`src/rtl/otter_io_responder.sv`:
```
// otter_io_responder: OTTER IOBUS slave with switch/button inputs, LED and 7-seg registers,
// and a 32-bit compare timer. Define OTTER_IO_PRESCALE_EN to add the TPRE tick prescaler.
module otter_io_responder #(
  parameter logic [31:0] IO_BASE   = 32'h1100_0000,
  parameter int unsigned SW_WIDTH  = 16,
  parameter int unsigned BTN_WIDTH = 5,
  parameter int unsigned LED_WIDTH = 16
) (
  input  logic                 CLK,
  input  logic                 RST_N,
  input  logic [31:0]          IOBUS_ADDR,
  input  logic [31:0]          IOBUS_OUT,
  input  logic                 IOBUS_WR,
  output logic [31:0]          IOBUS_IN,
  input  logic [SW_WIDTH-1:0]  SWITCHES,
  input  logic [BTN_WIDTH-1:0] BUTTONS,
  output logic [LED_WIDTH-1:0] LEDS,
  output logic [15:0]          SSEG_DATA,
  output logic                 TIMER_IRQ
);

  localparam logic [31:0] OffSw     = 32'h00;
  localparam logic [31:0] OffBtn    = 32'h04;
  localparam logic [31:0] OffBtnEvt = 32'h08;
  localparam logic [31:0] OffLeds   = 32'h20;
  localparam logic [31:0] OffSseg   = 32'h40;
  localparam logic [31:0] OffTctrl  = 32'h60;
  localparam logic [31:0] OffTcount = 32'h64;
  localparam logic [31:0] OffTcmp   = 32'h68;
  localparam logic [31:0] OffTstat  = 32'h6C;
`ifdef OTTER_IO_PRESCALE_EN
  localparam logic [31:0] OffTpre   = 32'h70;
`endif

  typedef enum logic [1:0] {TmStopped, TmOneShot, TmReload} tmode_e;

  logic [SW_WIDTH-1:0]  sw_meta_q, sw_meta_d, sw_sync_q, sw_sync_d;
  logic [BTN_WIDTH-1:0] btn_meta_q, btn_meta_d, btn_sync_q, btn_sync_d;
  logic [BTN_WIDTH-1:0] btn_prev_q, btn_prev_d, btn_evt_q, btn_evt_d;
  logic [LED_WIDTH-1:0] led_q, led_d;
  logic [15:0]          sseg_q, sseg_d;
  logic [2:0]           tctrl_q, tctrl_d;
  logic [31:0]          tcount_q, tcount_d, tcmp_q, tcmp_d;
  logic                 match_q, match_d, irq_q, irq_d;
  logic                 tick, match_hit;
  tmode_e               tmode;
`ifdef OTTER_IO_PRESCALE_EN
  logic [15:0]          tpre_q, tpre_d, pre_cnt_q, pre_cnt_d;
  logic                 we_tpre;
`endif

  // Full-address compares against aligned offsets also reject misaligned accesses.
  logic we_btn_evt, we_leds, we_sseg, we_tctrl, we_tcount, we_tcmp, we_tstat;
  assign we_btn_evt = IOBUS_WR && (IOBUS_ADDR == IO_BASE + OffBtnEvt);
  assign we_leds    = IOBUS_WR && (IOBUS_ADDR == IO_BASE + OffLeds);
  assign we_sseg    = IOBUS_WR && (IOBUS_ADDR == IO_BASE + OffSseg);
  assign we_tctrl   = IOBUS_WR && (IOBUS_ADDR == IO_BASE + OffTctrl);
  assign we_tcount  = IOBUS_WR && (IOBUS_ADDR == IO_BASE + OffTcount);
  assign we_tcmp    = IOBUS_WR && (IOBUS_ADDR == IO_BASE + OffTcmp);
  assign we_tstat   = IOBUS_WR && (IOBUS_ADDR == IO_BASE + OffTstat);
`ifdef OTTER_IO_PRESCALE_EN
  assign we_tpre    = IOBUS_WR && (IOBUS_ADDR == IO_BASE + OffTpre);
`endif

  // Input sampling, button edge flags and plain output registers.
  always_comb begin
    sw_meta_d  = SWITCHES;
    sw_sync_d  = sw_meta_q;
    btn_meta_d = BUTTONS;
    btn_sync_d = btn_meta_q;
    btn_prev_d = btn_sync_q;
    btn_evt_d  = btn_evt_q;
    if (we_btn_evt) begin
      btn_evt_d = btn_evt_q & ~IOBUS_OUT[BTN_WIDTH-1:0];
    end
    btn_evt_d = btn_evt_d | (btn_sync_q & ~btn_prev_q);
    led_d  = we_leds ? IOBUS_OUT[LED_WIDTH-1:0] : led_q;
    sseg_d = we_sseg ? IOBUS_OUT[15:0] : sseg_q;
    tcmp_d = we_tcmp ? IOBUS_OUT : tcmp_q;
  end

  always_comb begin
    tmode = TmStopped;
    if (tctrl_q[0]) begin
      tmode = tctrl_q[1] ? TmReload : TmOneShot;
    end
  end

`ifdef OTTER_IO_PRESCALE_EN
  always_comb begin
    tpre_d    = we_tpre ? IOBUS_OUT[15:0] : tpre_q;
    tick      = tctrl_q[0] && (pre_cnt_q == tpre_q);
    pre_cnt_d = pre_cnt_q + 16'd1;
    if (!tctrl_q[0] || we_tpre || tick) begin
      pre_cnt_d = '0;
    end
  end
`else
  always_comb begin
    tick = tctrl_q[0];
  end
`endif

  // Timer next state; CPU writes are applied last so they win over hardware updates.
  always_comb begin
    tcount_d  = tcount_q;
    tctrl_d   = tctrl_q;
    match_hit = 1'b0;
    if (tick) begin
      match_hit = (tcount_q == tcmp_q);
      unique case (tmode)
        TmReload: begin
          tcount_d = match_hit ? 32'd0 : tcount_q + 32'd1;
        end
        TmOneShot: begin
          if (match_hit) begin
            tctrl_d[0] = 1'b0;
          end else begin
            tcount_d = tcount_q + 32'd1;
          end
        end
        default: begin
        end
      endcase
    end
    if (we_tctrl) begin
      tctrl_d = IOBUS_OUT[2:0];
    end
    if (we_tcount) begin
      tcount_d = IOBUS_OUT;
    end
    match_d = match_hit | (match_q & ~(we_tstat & IOBUS_OUT[0]));
    irq_d   = match_q & tctrl_q[2];
  end

  always_ff @(posedge CLK or negedge RST_N) begin
    if (!RST_N) begin
      sw_meta_q  <= '0;
      sw_sync_q  <= '0;
      btn_meta_q <= '0;
      btn_sync_q <= '0;
      btn_prev_q <= '0;
      btn_evt_q  <= '0;
      led_q      <= '0;
      sseg_q     <= '0;
      tctrl_q    <= '0;
      tcount_q   <= '0;
      tcmp_q     <= '0;
      match_q    <= 1'b0;
      irq_q      <= 1'b0;
    end else begin
      sw_meta_q  <= sw_meta_d;
      sw_sync_q  <= sw_sync_d;
      btn_meta_q <= btn_meta_d;
      btn_sync_q <= btn_sync_d;
      btn_prev_q <= btn_prev_d;
      btn_evt_q  <= btn_evt_d;
      led_q      <= led_d;
      sseg_q     <= sseg_d;
      tctrl_q    <= tctrl_d;
      tcount_q   <= tcount_d;
      tcmp_q     <= tcmp_d;
      match_q    <= match_d;
      irq_q      <= irq_d;
    end
  end

`ifdef OTTER_IO_PRESCALE_EN
  always_ff @(posedge CLK or negedge RST_N) begin
    if (!RST_N) begin
      tpre_q    <= '0;
      pre_cnt_q <= '0;
    end else begin
      tpre_q    <= tpre_d;
      pre_cnt_q <= pre_cnt_d;
    end
  end
`endif

  // Read mux sees only registered state, never the raw board inputs.
  always_comb begin
    IOBUS_IN = '0;
    unique case (IOBUS_ADDR)
      IO_BASE + OffSw:     IOBUS_IN[SW_WIDTH-1:0]  = sw_sync_q;
      IO_BASE + OffBtn:    IOBUS_IN[BTN_WIDTH-1:0] = btn_sync_q;
      IO_BASE + OffBtnEvt: IOBUS_IN[BTN_WIDTH-1:0] = btn_evt_q;
      IO_BASE + OffLeds:   IOBUS_IN[LED_WIDTH-1:0] = led_q;
      IO_BASE + OffSseg:   IOBUS_IN[15:0]          = sseg_q;
      IO_BASE + OffTctrl:  IOBUS_IN[2:0]           = tctrl_q;
      IO_BASE + OffTcount: IOBUS_IN                = tcount_q;
      IO_BASE + OffTcmp:   IOBUS_IN                = tcmp_q;
      IO_BASE + OffTstat:  IOBUS_IN[0]             = match_q;
`ifdef OTTER_IO_PRESCALE_EN
      IO_BASE + OffTpre:   IOBUS_IN[15:0]          = tpre_q;
`endif
      default:             IOBUS_IN                = '0;
    endcase
  end

  assign LEDS      = led_q;
  assign SSEG_DATA = sseg_q;
  assign TIMER_IRQ = irq_q;

endmodule

```
`config.mk`:
```
export PLATFORM = ihp-sg13g2
export DESIGN_NAME = otter_io_responder
export DESIGN_NICKNAME = d
export VERILOG_FILES = /design/src/rtl/otter_io_responder.sv
export SDC_FILE = /design/constraint.sdc
export NUM_CORES = 1
export LEC_CHECK = 0
export ABC_AREA = 1
export BUFFER_PORTS_ARGS = -buffer_cell sg13g2_buf_2
export CAP_MARGIN = 20
export CORE_MARGIN = 25
export CORE_UTILIZATION = 50
export DETAILED_ROUTE_END_ITERATION = 8
export PLACE_DENSITY = 0.77
export SETUP_SLACK_MARGIN = 0.15
export SYNTH_ARGS = -nofsm -noshare
export SYNTH_HDL_FRONTEND = slang
export SYNTH_SLANG_ARGS = --single-unit
```
`constraint.sdc`:
```
create_clock -name CLK -period 2.33 [get_ports CLK]
set_input_delay 0.3495 -clock CLK [delete_from_list [all_inputs] [get_ports CLK]]
set_output_delay 0.3495 -clock CLK [all_outputs]
set_load 0.01 [all_outputs]
```
# Word-level counts from Yosys, hierarchy flattened
# Index checks and enable logic that the tools add are counted.
[op_classes]
n_addsub = 1
eq_ne = 13
mux = 18
bitwise = 10
reduce_logical = 10
[op_table]
columns = ["op", "count"]
rows = [
  ["$eq A32 B29 Y1 const B", 9],
  ["$mux W32", 4],
  ["$pmux W32 S2", 1],
  ["$pmux W11 S5", 1],
  ["$add A32 B1 Y32 const B", 1],
  ["$eq A32 B32 Y1", 1],
  ["$pmux W16 S2", 1],
  ["$pmux W2 S8", 1],
  ["$pmux W2 S7", 1],
  ["$and A5 B5 Y5", 2],
  ["$not A5 Y5", 2],
  ["$pmux W1 S9", 1],
  ["$logic_and A1 B1 Y1", 7],
  ["$mux W1", 5],
  ["$mux W5", 1],
  ["$or A5 B5 Y5", 1],
  ["$mux W2", 2],
  ["$and A1 B1 Y1", 3],
  ["$ne A3 B3 Y1 const B", 1],
  ["$reduce_and A3 Y1", 1],
  ["$reduce_bool A3 Y1", 1],
  ["$eq A2 B1 Y1 const B", 1],
  ["$eq A2 B2 Y1 const B", 1],
  ["$reduce_bool A2 Y1", 1],
  ["2 further kinds", 2],
]
[totals]
register_bits = 153
input_bits = 88
output_inout_bits = 65
elab_cells = 66

# Longest topological paths before layout
# Gate-level depths: netlist of run 1.
[logic_depth]
word_depth = 6
depth_mapped = 19
depth_no_buf = 17

# Least setup slack after synthesis of run 1
# OpenSTA, ideal clock, no wires.
[synth_timing]
path_type = "register to register"
start = "register tcount_q[0]"
end = "register tcount_q[31]"
setup_time_ps = 117
arrival_ps = 2301
t_required_ps = 2213
setup_slack_ps = -88
stages_incl_launch_ff = 19
n_path_buf = 2
synth_period_minus_slack_ps = 2418
path_cell_list = "dfrbpq_1 -> buf_8 -> nand2_2 -> nor3_2 -> nand4_1 -> nor3_2 -> nand4_1 -> nor3_2 -> nand4_1 -> nor3_2 -> nand4_1 -> nor3_2 -> nand3_1 -> buf_4 -> nor3_2 -> nand3_1 -> nand2_1 -> nand3_1 -> nand2_1"
[synth_via]
elab_chain_len = 5
word_cells_on_any_way = 9
classes_between = "1 x add/sub; 2 x eq/ne; 5 x mux; 1 x reduce/logical"
[synth_rtl]
columns = ["element", "line_no", "text"]
rows = [
  ["from (decl)", "43", "logic [31:0] tcount_q, tcount_d, tcmp_q, tcmp_d;"],
  ["from (signal assigned)", "161", "tcount_q <= tcount_d;"],
  ["$add A32 B1 Y32 or $eq A32 B32 Y1 (tied branches)", "113, 119, 110", ""],
  ["$mux W32 (on tied branches)", "116, 113", ""],
  ["$pmux W32 S2", "111", "unique case (tmode)"],
  ["$mux W32", "109", "if (tick) begin"],
  ["$mux W32", "129", "if (we_tcount) begin"],
]
# Parallel ways exist; a longest one is shown, timed or not. The select of a mux whose other input is x is not followed.
# A chain may end at the register's enable or synchronous reset.

# Worst setup path in the final report of run 1
[layout_timing]
start = "register tcount_q[2]"
end = "register tcount_q[8]"
# The elaborated chain is that of the path after synthesis.

==> results of run 1 <==
## flip-flops by register name, indices dropped and copies added (netlist names)
signal	count
sw_meta_q	16
TIMER_IRQ	1
LEDS	16
btn_prev_q	5
match_q	1
tcmp_q	32
btn_evt_q	5
btn_prev_d	5
btn_meta_q	5
sw_sync_q	16
tctrl_q	3
SSEG_DATA	16
tcount_q	32
## power groups by stage
stage	clock network [mW]	logic [mW]	registers (mW)
floorplan	0	0.0171	3.59
global route	3.07	0.144	3.56
detailed placement	0	0.124	3.59
finish	2.94	0.132	3.56
global placement	0	0.122	3.59
CTS	2.95	0.125	3.56
## logic make-up (layout without fill, tap and decap cells)
| family | count (synthesis) | after routing | synth area share, % |
|---|---|---|---|
| muxes | 16 | 16 | 2.222 |
| DFF | 153 | 153 | 57.36 |
| buffers and inverters | 113 | 430 | 5.971 |
| xor gates and xnor gates | 35 | 35 | 3.888 |
| and+or+nand+nor | 276 | 276 | 17.54 |
| AOI/OAI and AO/OA | 176 | 176 | 13.02 |
## cell usage after synthesis
cell | number | area (um2)
nor2_1 | 28 | 203.2
nand4_1 | 20 | 217.7
xor2_1 | 28 | 406.4
nand2b_1 | 3 | 27.22
and2_1 | 6 | 54.43
mux2_1 | 16 | 290.3
a21o_1 | 1 | 12.70
nand3_1 | 26 | 235.9
a221oi_1 | 3 | 43.55
xnor2_1 | 7 | 101.6
o21ai_1 | 109 | 988.8
buf_1 | 27 | 196.0
nor3_1 | 7 | 63.50
inv_2 | 2 | 14.52
nor3_2 | 6 | 97.98
nand2_2 | 2 | 21.77
or4_1 | 1 | 14.52
nand3b_1 | 1 | 12.70
buf_4 | 8 | 116.1
buf_2 | 1 | 9.072
nand2_1 | 155 | 1125
buf_8 | 2 | 47.17
inv_1 | 73 | 397.4
a21oi_1 | 15 | 136.1
nor2b_1 | 6 | 54.43
nor4_1 | 15 | 163.3
a22oi_1 | 48 | 520.7
dfrbpq_1 | 153 | 7495
## metal layers
layer	track usage [%]	wire length (um)	vias to the layer above
Metal1	-	-	3367
Metal2	23.48	16760	3162
Metal3	14.89	14370	310
Metal4	0.5766	2078	0
Metal5	0	0	-
## critical path: cells and delay by family, from the launching register on
family / cells / cell delay (ps)
AO/OA/AOI/OAI: 2 / 160
buffers and inverters: 23 / 1610
flip-flops: 1 / 180
AND/OR/NAND/NOR: 3 / 350
## placed cells by master (no fill, tap or decap), types with 26 or more instances in the layout
cell / instances
o21ai_1: 109
buf_8: 43
dfrbpq_1: 151
nand2_1: 146
a22oi_1: 48
xor2_1: 28
buf_2: 169
inv_1: 74
nand3_1: 26
buf_1: 112
## cell type report
cell class                      instances  area (um2)  area share [%]
Sequential cell                       153        7499           43.59
Multi-Input combinational cell        503        4908           28.53
Timing Repair Buffer                  299        2821           16.40
Clock buffer                           49        1504           8.743
Inverter                               75       433.6           2.521
Clock inverter                          7       38.10          0.2215
## metrics by stage
stage	utilization (%)	hold WS (ps)	setup slack [ps]	power, mW
6_report	67.39	65.50	-106.3	6.628
5_1_grt	67.39	18.92	-213.7	6.773
4_1_cts	65.33	44.49	131.9	6.634
3_5_place_dp	58.41	184.2	62.08	3.711
3_3_place_gp	58.41	184.2	136.4	3.708
2_1_floorplan	-	183.6	-88.02	3.604
## timing repair
| action | 4_1_cts | 5_1_grt |
|---|---|---|
| resized for setup | 5 | 64 |
| cloned | 0 | 0 |
| endpoints found under the setup margin | 28 | 59 |
| setup buffers | 29 | 16 |
| pin swaps | 2 | 15 |
## worst max path at each step
stage	endpoint	cells after the start
after floorplan	tcount_q[31]	18
after global placement	IOBUS_IN[13]	13
after detailed placement	IOBUS_IN[13]	13
after CTS	tcount_q[30]	16
after global routing	tcount_q[25]	21
final	tcount_q[8]	28
==> metrics.csv, run 1 <==
stage;metric;value;unit
drt;dr.first_iter.drc_count;571;
setup_path;crit_type;register to register;
cts;cts_hold_buffers;0;
floorplan;start_util;51.19;%
hold_path;whs_path_depth;1;
drt;wl_per_cell;30.57;um
synth;synth_cells;769;
floorplan;dieArea;44810;um2
sta;timing.fmax;410.5;MHz
setup_path;timing.rr.end;tcount_q[8];
setup_path;crit_slowest_cell;dfrbpq_1;
grt;grt_max_degree;17;
hold_path;hold_class;input port to register;
floorplan;core;25530;um2
finish;antenna_cells;0;
hold_path;hold_path_end;btn_meta_q[3];
hold_path;hp-start;BUTTONS[3];
pwr;p_leak;661.0;nW
drt;drt_drc_violations_left;0;
setup_path;endpoint_kind;register;
finish;final_nets;1169;
cts;root_buffer;buf_8;
place;dp_hpwl;24880;um
sta;drv_fanout;1;
drt;drt_pass1_iterations;4;
floorplan;num_rows;42;
synth;ys_types;28;
pwr;pwr-share-seq;53.7;%
finish;stdcell_count;1086;
floorplan;fp.dieW;211.7;um
drt;vias;6839;
setup_path;arrival;2680;ps
setup_path;critPathMostFrequentCell;buf_1;
floorplan;n_tap_cell;0;
cts;clock_sinks;153;
sta;setup_viol;5;
cts;cts_htree_levels;5;
cts;cts_tree;done;
synth;netlist_area;13070;um2
drt;vias_per_cell;6.297;
finish;fin_area;17200;um2
sta;worst_slack;-106.3;ps
synth;yosysWarnings;1;
sta;hold_violations;0;
place;placedCellCount;985;
finish;synthToLayoutAreaGrowth;31.64;%
outcome;status;finished, violations left;
grt;track_usage;9.492;%
job;max-cap-violations;0;
setup_path;cp.required;2570;ps
sta;drv_slew;0;
finish;layout-drive-gt1-share;25.51;%
cts;clk_path_buf_depth;3;
grt;antenna_found_initial;0;
synth;yosys_register_bits;153;
sta;clock_skew;9.529;ps
synth;avgSynthCellArea;16.99;um2
synth;syn-num-nets;857;
cts;clk_latency;370;ps
sta;tightest_slew;259.8;ps
grt;gr-total-overflow;0;
sta;tns;-209.2;ps
setup_path;crit_path_start_kind;register;
sta;rsz0062_at_grt;yes;
drt;postRouteAntennaNets;0;
grt;grt_pass1_vias;6805;
pwr;power.switching;978.0;uW
cts;clk_pin_slew_worst_paths;30;ps
outcome;violations;fanout limit, setup timing;
setup_path;critical_path.startpoint;tcount_q[2];
drt;routed_wl;33200;um
pwr;ir_worst_vdd;9157;uV
pwr;p_int;5.649;mW
sta;finalCriticalPeriod;2436;ps
setup_path;cpPeakStageDelay;180;ps
pwr;sw_frac_of_total;14.76;%
pwr;clock_power_share;44.3;%
setup_path;critPathMaxFanout;3;
cts;cts_buffers;49;
place;portBuffers;152;
finish;fillCellCount;1177;
setup_path;reg2reg_depth;28;
setup_path;r2r_start;tcount_q[2];
synth;synth-seq-area-share;57.36;%
floorplan;num_io_pins;153;
pwr;p_per_area;385.2;nW/um2
place;dpl_cell_area;14910;um2
pwr;comb_power_share;2.0;%
grt;grt_pass1_wl;48140;um
setup_path;r2r_slack;-110;ps
floorplan;die_h;211.7;um
place;gp_congestion;0.5330;
sta;relSlewSlack;89.64;%
sta;period_share;104.6;%
Power figures use the tool's default switching activity.
==> inputs of run 2 (changes only) <==
--- a/config.mk
+++ b/config.mk
@@ -10,6 +10,7 @@
 export CAP_MARGIN = 20
 export CORE_MARGIN = 25
 export CORE_UTILIZATION = 50
+export CTS_BUF_LIST = sg13g2_buf_16
 export DETAILED_ROUTE_END_ITERATION = 8
 export PLACE_DENSITY = 0.77
 export SETUP_SLACK_MARGIN = 0.15
==> metrics.csv, run 2 (synthesis gave the netlist of run 1 again) <==
stage;metric;value;unit;change
sta;setup_viol;7;;+2
drt;routed_wl;34180;um;+3.0%
sta;tns;-303.3;ps;-94.08 ps
place;dpl_cell_area;14910;um2;unchanged
grt;antenna_found_initial;0;;unchanged
cts;cts_htree_levels;5;;unchanged
sta;drv_slew;0;;unchanged
sta;timing.fmax;414.1;MHz;+0.90%
sta;drv_fanout;1;;unchanged
setup_path;timing.rr.end;tcount_q[8];;
setup_path;endpoint_kind;register;;
grt;gr-total-overflow;0;;unchanged
setup_path;crit_slowest_cell;dfrbpq_1;;
place;place_ws;62.08;ps;unchanged
grt;grt_max_degree;17;;unchanged
cts;clk_latency;290;ps;-80 ps
place;portBuffers;152;;unchanged
setup_path;cpPeakStageDelay;180;ps;about the same
finish;layout-drive-gt1-share;25.94;%;+0.44 points
drt;drt_pass1_iterations;5;;+1
drt;dr_wl_metal3;14460;um;+0.68%
finish;mostFrequentLayoutCells;172 x buf_2, 151 x dfrbpq_1, 144 x nand2_1, 110 x buf_1, 109 x o21ai_1;;
cts;cts_tree;done;;
grt;grt_pass1_wl;49380;um;+2.6%
hold_path;hold_class;input port to register;;
outcome;status;finished, violations left;;
sta;worst_slack;-84.62;ps;+21.64 ps
cts;clk_path_buf_depth;3;;unchanged
outcome;violations;fanout limit, setup timing;;
drt;wl_metal4;2768;um;+33%
setup_path;crit_type;register to register;;
sta;relSlewSlack;89.11;%;-0.53 points
cts;cts_buffers;49;;unchanged
pwr;power.switching;1.162;mW;+19%
floorplan;start_util;51.19;%;unchanged
hold_path;hold_path_end;btn_meta_q[3];;
drt;wl_metal2;16890;um;+0.81%
drt;postRouteAntennaNets;0;;unchanged
place;dp_hpwl;24880;um;unchanged
hold_path;whs_path_depth;1;;unchanged
place;gp_congestion;0.5330;;unchanged
grt;grt_pass1_vias;6878;;+1.1%
grt;track_usage;9.742;%;+0.25 points
setup_path;cp.required;2480;ps;-90 ps
hold_path;hp-start;BUTTONS[3];;
finish;mostFrequentLayoutCell;buf_2;;
finish;fin_area;17870;um2;+3.9%
pwr;p_int;6.661;mW;+18%
pwr;comb_power_share;1.7;%;-0.3 points
pwr;p_leak;651.2;nW;-1.5%
sta;tightest_slew;273.0;ps;+13.27 ps
cts;root_buffer;buf_16;;
drt;dr.first_iter.drc_count;558;;-2.3%
setup_path;reg2reg_depth;28;;unchanged
sta;hold_violations;0;;unchanged
pwr;p_per_area;437.9;nW/um2;+14%
setup_path;critPathMaxFanout;3;;unchanged
cts;clock_sinks;153;;unchanged
pwr;ir_worst_vdd;9225;uV;+0.74%
pwr;pwr-share-seq;45.6;%;-8.1 points
floorplan;core;25530;um2;unchanged
sta;period_share;103.6;%;-0.93 points
floorplan;dieArea;44810;um2;unchanged
setup_path;crit_path_start_kind;register;;
sta;clock_skew;11.06;ps;+1.535 ps
setup_path;critPathMostFrequentCell;buf_1;;
finish;antenna_cells;0;;unchanged
finish;reg.largest.list;tcmp_q: 32 flops, tcount_q: 32 flops;;
floorplan;fp.dieW;211.7;um;unchanged
drt;vias_per_cell;6.453;;+2.5%
floorplan;num_io_pins;153;;unchanged
pwr;sw_frac_of_total;14.86;%;+0.10 points
pwr;clock_power_share;52.8;%;+8.5 points
job;max-cap-violations;0;;unchanged
cts;clk_pin_slew_worst_paths;20;ps;about the same
finish;synthToLayoutAreaGrowth;36.72;%;
sta;finalCriticalPeriod;2415;ps;-21.64 ps
finish;final_nets;1170;;+0.086%
floorplan;n_tap_cell;0;;unchanged
drt;wl_per_cell;31.45;um;+2.9%
setup_path;r2r_slack;-80;ps;+20 ps
floorplan;die_h;211.7;um;unchanged
floorplan;num_rows;42;;unchanged
drt;vias;7014;;+2.6%
drt;drt_drc_violations_left;0;;unchanged
sta;rsz0062_at_grt;yes;;
setup_path;arrival;2570;ps;-110 ps
setup_path;r2r_start;tcount_q[1];;
==> run 2: final cells by class <==
cell class                 count  area [um2]
multi-input combinational    503        4912
sequential                   153        7499
inverter                      75       433.6
clock buffer                  49        2223
fill                        1078        7660
timing repair buffer         300        2763
clock inverter                 7       38.10
==> run 2: timing repair <==
action	CTS	global route
hold buffers	0	0
endpoints found under the hold margin	0	0
gates cloned	0	0
gates resized for setup	7	63
setup buffers	29	17
setup endpoints to repair	28	60
pin swaps	0	10
==> run 2: critical path: cells and delay by family (launching register included) <==
| family | cells | cell delay (ps) |
|---|---|---|
| buf+inv | 22 | 1620 |
| simple gates | 4 | 320 |
| flops | 1 | 180 |
| compound gates | 2 | 160 |
==> run 2: how the worst max path moves through the flow <==
stage / from / endpoint / slack (ps) / depth (start not counted)
after floorplan: tcount_q[0] / tcount_q[31] / -90 / 18
after CTS: tcount_q[1] / tcount_q[30] / 130 / 16
final: tcount_q[1] / tcount_q[8] / -80 / 28
after detailed placement: IOBUS_ADDR[13] / IOBUS_IN[13] / 60 / 13
after global routing: tcount_q[1] / tcount_q[25] / -270 / 22
after global placement: IOBUS_ADDR[13] / IOBUS_IN[13] / 140 / 13
==> run 2: per-stage QoR <==
step | hold slack (ps) | instances | utilization [%] | total power, mW
CTS | 127.1 | 1070 | 68.16 | 7.835
floorplan | 183.6 | 769 | - | 3.604
finish | 148.0 | 1087 | 69.99 | 7.824
global placement | 184.2 | 985 | 58.41 | 3.708
detailed placement | 184.2 | 985 | 58.41 | 3.711
global route | 105.2 | 1087 | 69.99 | 7.980
==> run 2: power by group through the flow <==
stage,Clock (mW),Combinational (mW),Sequential (mW)
3_5_place_dp,0,0.124,3.59
6_report,4.13,0.131,3.57
3_3_place_gp,0,0.122,3.59
5_1_grt,4.27,0.144,3.57
4_1_cts,4.14,0.126,3.57
2_1_floorplan,0,0.0171,3.59
==> run 2: layer usage <==
layer / vias up / part of all wire (%) / GRT usage [%]
Metal4: 7 / 8.1 / 0.6548
Metal5: - / 0.17 / 0
Metal3: 402 / 42 / 15.08
Metal2: 3236 / 49 / 24.29
Metal1: 3369 / - / -
==> inputs of run 3 (changes only) <==
--- a/config.mk
+++ b/config.mk
@@ -5,14 +5,13 @@
 export SDC_FILE = /design/constraint.sdc
 export NUM_CORES = 1
 export LEC_CHECK = 0
-export ABC_AREA = 1
 export BUFFER_PORTS_ARGS = -buffer_cell sg13g2_buf_2
 export CAP_MARGIN = 20
 export CORE_MARGIN = 25
 export CORE_UTILIZATION = 50
 export CTS_BUF_LIST = sg13g2_buf_16
 export DETAILED_ROUTE_END_ITERATION = 8
-export PLACE_DENSITY = 0.77
+export PLACE_DENSITY = 0.76
 export SETUP_SLACK_MARGIN = 0.15
 export SYNTH_ARGS = -nofsm -noshare
 export SYNTH_HDL_FRONTEND = slang
==> metrics.csv, run 3 <==
stage;metric;value;unit;change
sta;clock_skew;15.54;ps;+4.475 ps
sta;timing.fmax;478.2;MHz;+15%
synth;avgSynthCellArea;18.11;um2;+6.5%
pwr;p_leak;764.7;nW;+17%
pwr;ir_worst_vdd;7222;uV;-22%
sta;hold_violations;0;;unchanged
setup_path;r2r_slack;340;ps;+420 ps
sta;holdWs;149.3;ps;+1.291 ps
drt;routed_wl;35640;um;+4.3%
cts;root_buffer;buf_16;;
sta;tns;0;ps;+303.3 ps
drt;postRouteAntennaNets;0;;unchanged
setup_path;critPathMaxFanout;8;;+5
cts;clk_latency;300;ps;about the same
synth;synth_top_area_share;51.49;%;-5.9 points
grt;grt_pass1_wl;53830;um;+9.0%
finish;mostFrequentLayoutCells;162 x buf_2, 153 x dfrbpq_1, 91 x buf_1, 74 x mux2_1, 66 x a22oi_1;;
pwr;p_per_area;426.3;nW/um2;-2.7%
sta;tightest_slew;542.4;ps;+269.3 ps
hold_path;hold_path_end;btn_meta_q[0];;
finish;layout-drive-gt1-share;22.94;%;-3.0 points
synth;synth_cells;804;;+4.6%
cts;cts_buffers;49;;unchanged
sta;rsz0062_at_grt;yes;;
finish;stdcell_count;1042;;-4.1%
finish;mostFrequentLayoutCell;buf_2;;
setup_path;crit_path_start_kind;input port;;
synth;netlist_area;14560;um2;+11%
sta;setup_viol;0;;-7
setup_path;reg2reg_depth;7;;-75%
setup_path;r2r_start;tcount_q[9];;
drt;vias;7066;;+0.74%
hold_path;whs_path_depth;1;;unchanged
sta;worst_slack;239.0;ps;+323.6 ps
floorplan;die_h;220.6;um;+4.2%
sta;period_share;89.74;%;-14 points
synth;yosys_register_bits;153;;unchanged
synth;yosysWarnings;1;;unchanged
hold_path;hold_class;input port to register;;
outcome;violations;fanout limit;;
place;dp_hpwl;27300;um;+9.7%
drt;vias_per_cell;6.781;;+5.1%
finish;fillCellCount;1364;;+27%
grt;gr-total-overflow;0;;unchanged
place;placedCellCount;978;;-0.71%
hold_path;hp-start;BUTTONS[0];;
finish;multi_input_area;6009;um2;+22%
setup_path;arrival;1740;ps;-830 ps
sta;relSlewSlack;78.37;%;-11 points
grt;grt_pass1_vias;7177;;+4.3%
cts;cts_tree;done;;
synth;synth_common_cells;153 x dfrbpq_1, 74 x mux2_1, 66 x a22oi_1;;
drt;wl_per_cell;34.20;um;+8.8%
place;gp_congestion;0.5343;;+0.24%
synth;synth-seq-area-share;51.49;%;-5.9 points
synth;yosys.area.top_type;dfrbpq_1;;
sta;drv_fanout;1;;unchanged
place;place_ws;95.81;ps;+33.72 ps
cts;cts_hold_buffers;0;;unchanged
drt;dr.first_iter.drc_count;613;;+9.9%
floorplan;n_tap_cell;0;;unchanged
finish;synthToLayoutAreaGrowth;26.28;%;
drt;drt_pass1_iterations;5;;unchanged
place;portBuffers;152;;unchanged
setup_path;crit_type;input port to primary output;;
floorplan;fp.dieW;220.6;um;+4.2%
finish;reg.largest.list;tcmp_q: 32 flops, tcount_q: 32 flops;;
finish;regArea;7495;um2;about the same
sta;finalCriticalPeriod;2091;ps;-323.6 ps
finish;antenna_cells;0;;unchanged
drt;wl_metal4;1806;um;-35%
synth;synth_ff_type;dfrbpq_1;;
sta;drv_slew;0;;unchanged
synth;syn-num-nets;892;;+4.1%
grt;antenna_found_initial;0;;unchanged
outcome;status;finished, violations left;;
cts;clk_pin_slew_worst_paths;20;ps;about the same
grt;track_usage;9.752;%;+0.0099 points
floorplan;dieArea;48680;um2;+8.6%
floorplan;num_io_pins;153;;unchanged
floorplan;num_rows;44;;+4.8%
grt;grt_max_degree;17;;unchanged
floorplan;start_util;51.52;%;+0.32 points
cts;clock_sinks;153;;unchanged
synth;ys_types;31;;+11%
setup_path;endpoint_kind;primary output;;
synth;yosysMostFrequentCell;dfrbpq_1;;
finish;final_nets;1125;;-3.8%
synth;synthTopCellsByArea;dfrbpq_1 51%, mux2_1 9.2%, a22oi_1 4.9%;;
drt;wl_metal2;17980;um;+6.5%
drt;dr_wl_metal3;15850;um;+9.6%
cts;clk_path_buf_depth;3;;unchanged
setup_path;cp.required;1980;ps;-500 ps
setup_path;timing.rr.end;tcount_q[3];;
floorplan;core;28260;um2;+11%
job;max-cap-violations;0;;unchanged
drt;drt_drc_violations_left;0;;unchanged
cts;cts_htree_levels;5;;unchanged
finish;fin_util;65.06;%;-4.9 points
-- run 3: cell types whose count changed after synthesis, sizes merged, moves of 11 or more --
cell | before | now
and4 | 0 | 14
a221oi | 3 | 14
o21ai | 109 | 37
nand3 | 26 | 45
nand2 | 157 | 55
inv | 75 | 48
a22oi | 48 | 66
nand4 | 20 | 47
nand3b | 1 | 12
mux2 | 16 | 74
buf | 38 | 83
and3 | 0 | 13
-- run 3: routing by layer --
layer	part of all wire, %	vias to the layer above	track usage (%)
Metal4	5.1	2	0.1907
Metal2	50	3272	24.15
Metal3	44	295	15.59
Metal1	-	3497	-
Metal5	0.017	-	0
-- run 3: where the power goes --
| group | switching, mW | internal (mW) | total, mW |
|---|---|---|---|
| clock | 1.10 | 3.05 | 4.16 |
| sequential | 0.00782 | 3.54 | 3.55 |
| combinational | 0.0811 | 0.0530 | 0.134 |
| total | 1.19 | 6.64 | 7.84 |
-- run 3: stage by stage --
stage / total power [mW] / instance area, um2
floorplan: 3.592 / 14560
global placement: 3.700 / 16010
detailed placement: 3.702 / 16010
CTS: 7.847 / 18290
global route: 7.976 / 18390
finish: 7.838 / 18390
-- run 3: final cells by class --
cell class | count | share of cell area (%)
flip-flops and latches | 153 | 40.77
multi-input cells | 520 | 32.69
repair buffers | 265 | 12.83
clock buffers | 49 | 12.09
inverters | 48 | 1.421
clock inverters | 7 | 0.2072
-- run 3: worst max path at each step --
stage                   startpoint           end
finish              IOBUS_ADDR[30]   IOBUS_IN[2]
global placement    IOBUS_ADDR[10]  IOBUS_IN[11]
detailed placement  IOBUS_ADDR[10]  IOBUS_IN[22]
global route        IOBUS_ADDR[30]  IOBUS_IN[10]
floorplan           IOBUS_ADDR[30]  IOBUS_IN[10]
CTS                 IOBUS_ADDR[30]  IOBUS_IN[22]
-- run 3: what timing repair did --
item	CTS	global route
endpoints found under the hold margin	0	0
setup buffers	2	6
setup endpoints to repair	18	23
gates resized for setup	2	12
pin swaps	1	3
-- run 3: cell families (layout without fill, tap and decap cells) --
group	after synthesis	count (layout)	share of synthesized area [%]
DFF	153	153	51.49
muxes	74	74	9.224
buffers and inverters	131	369	7.342
and+or+nand+nor	282	282	19.20
AOI/OAI and AO/OA	132	132	9.556
xor gates and xnor gates	32	32	3.191
-- run 3: worst max-delay path, stage by stage --
cell	delay [ps]
buf_2	60
nor4_1	170
and3_2	210
nand4_1	140
buf_4	140
nor4_2	120
buf_2	140
buf_1	90
buf_1	80
a22oi_1	70
nand4_1	80
buf_2	100
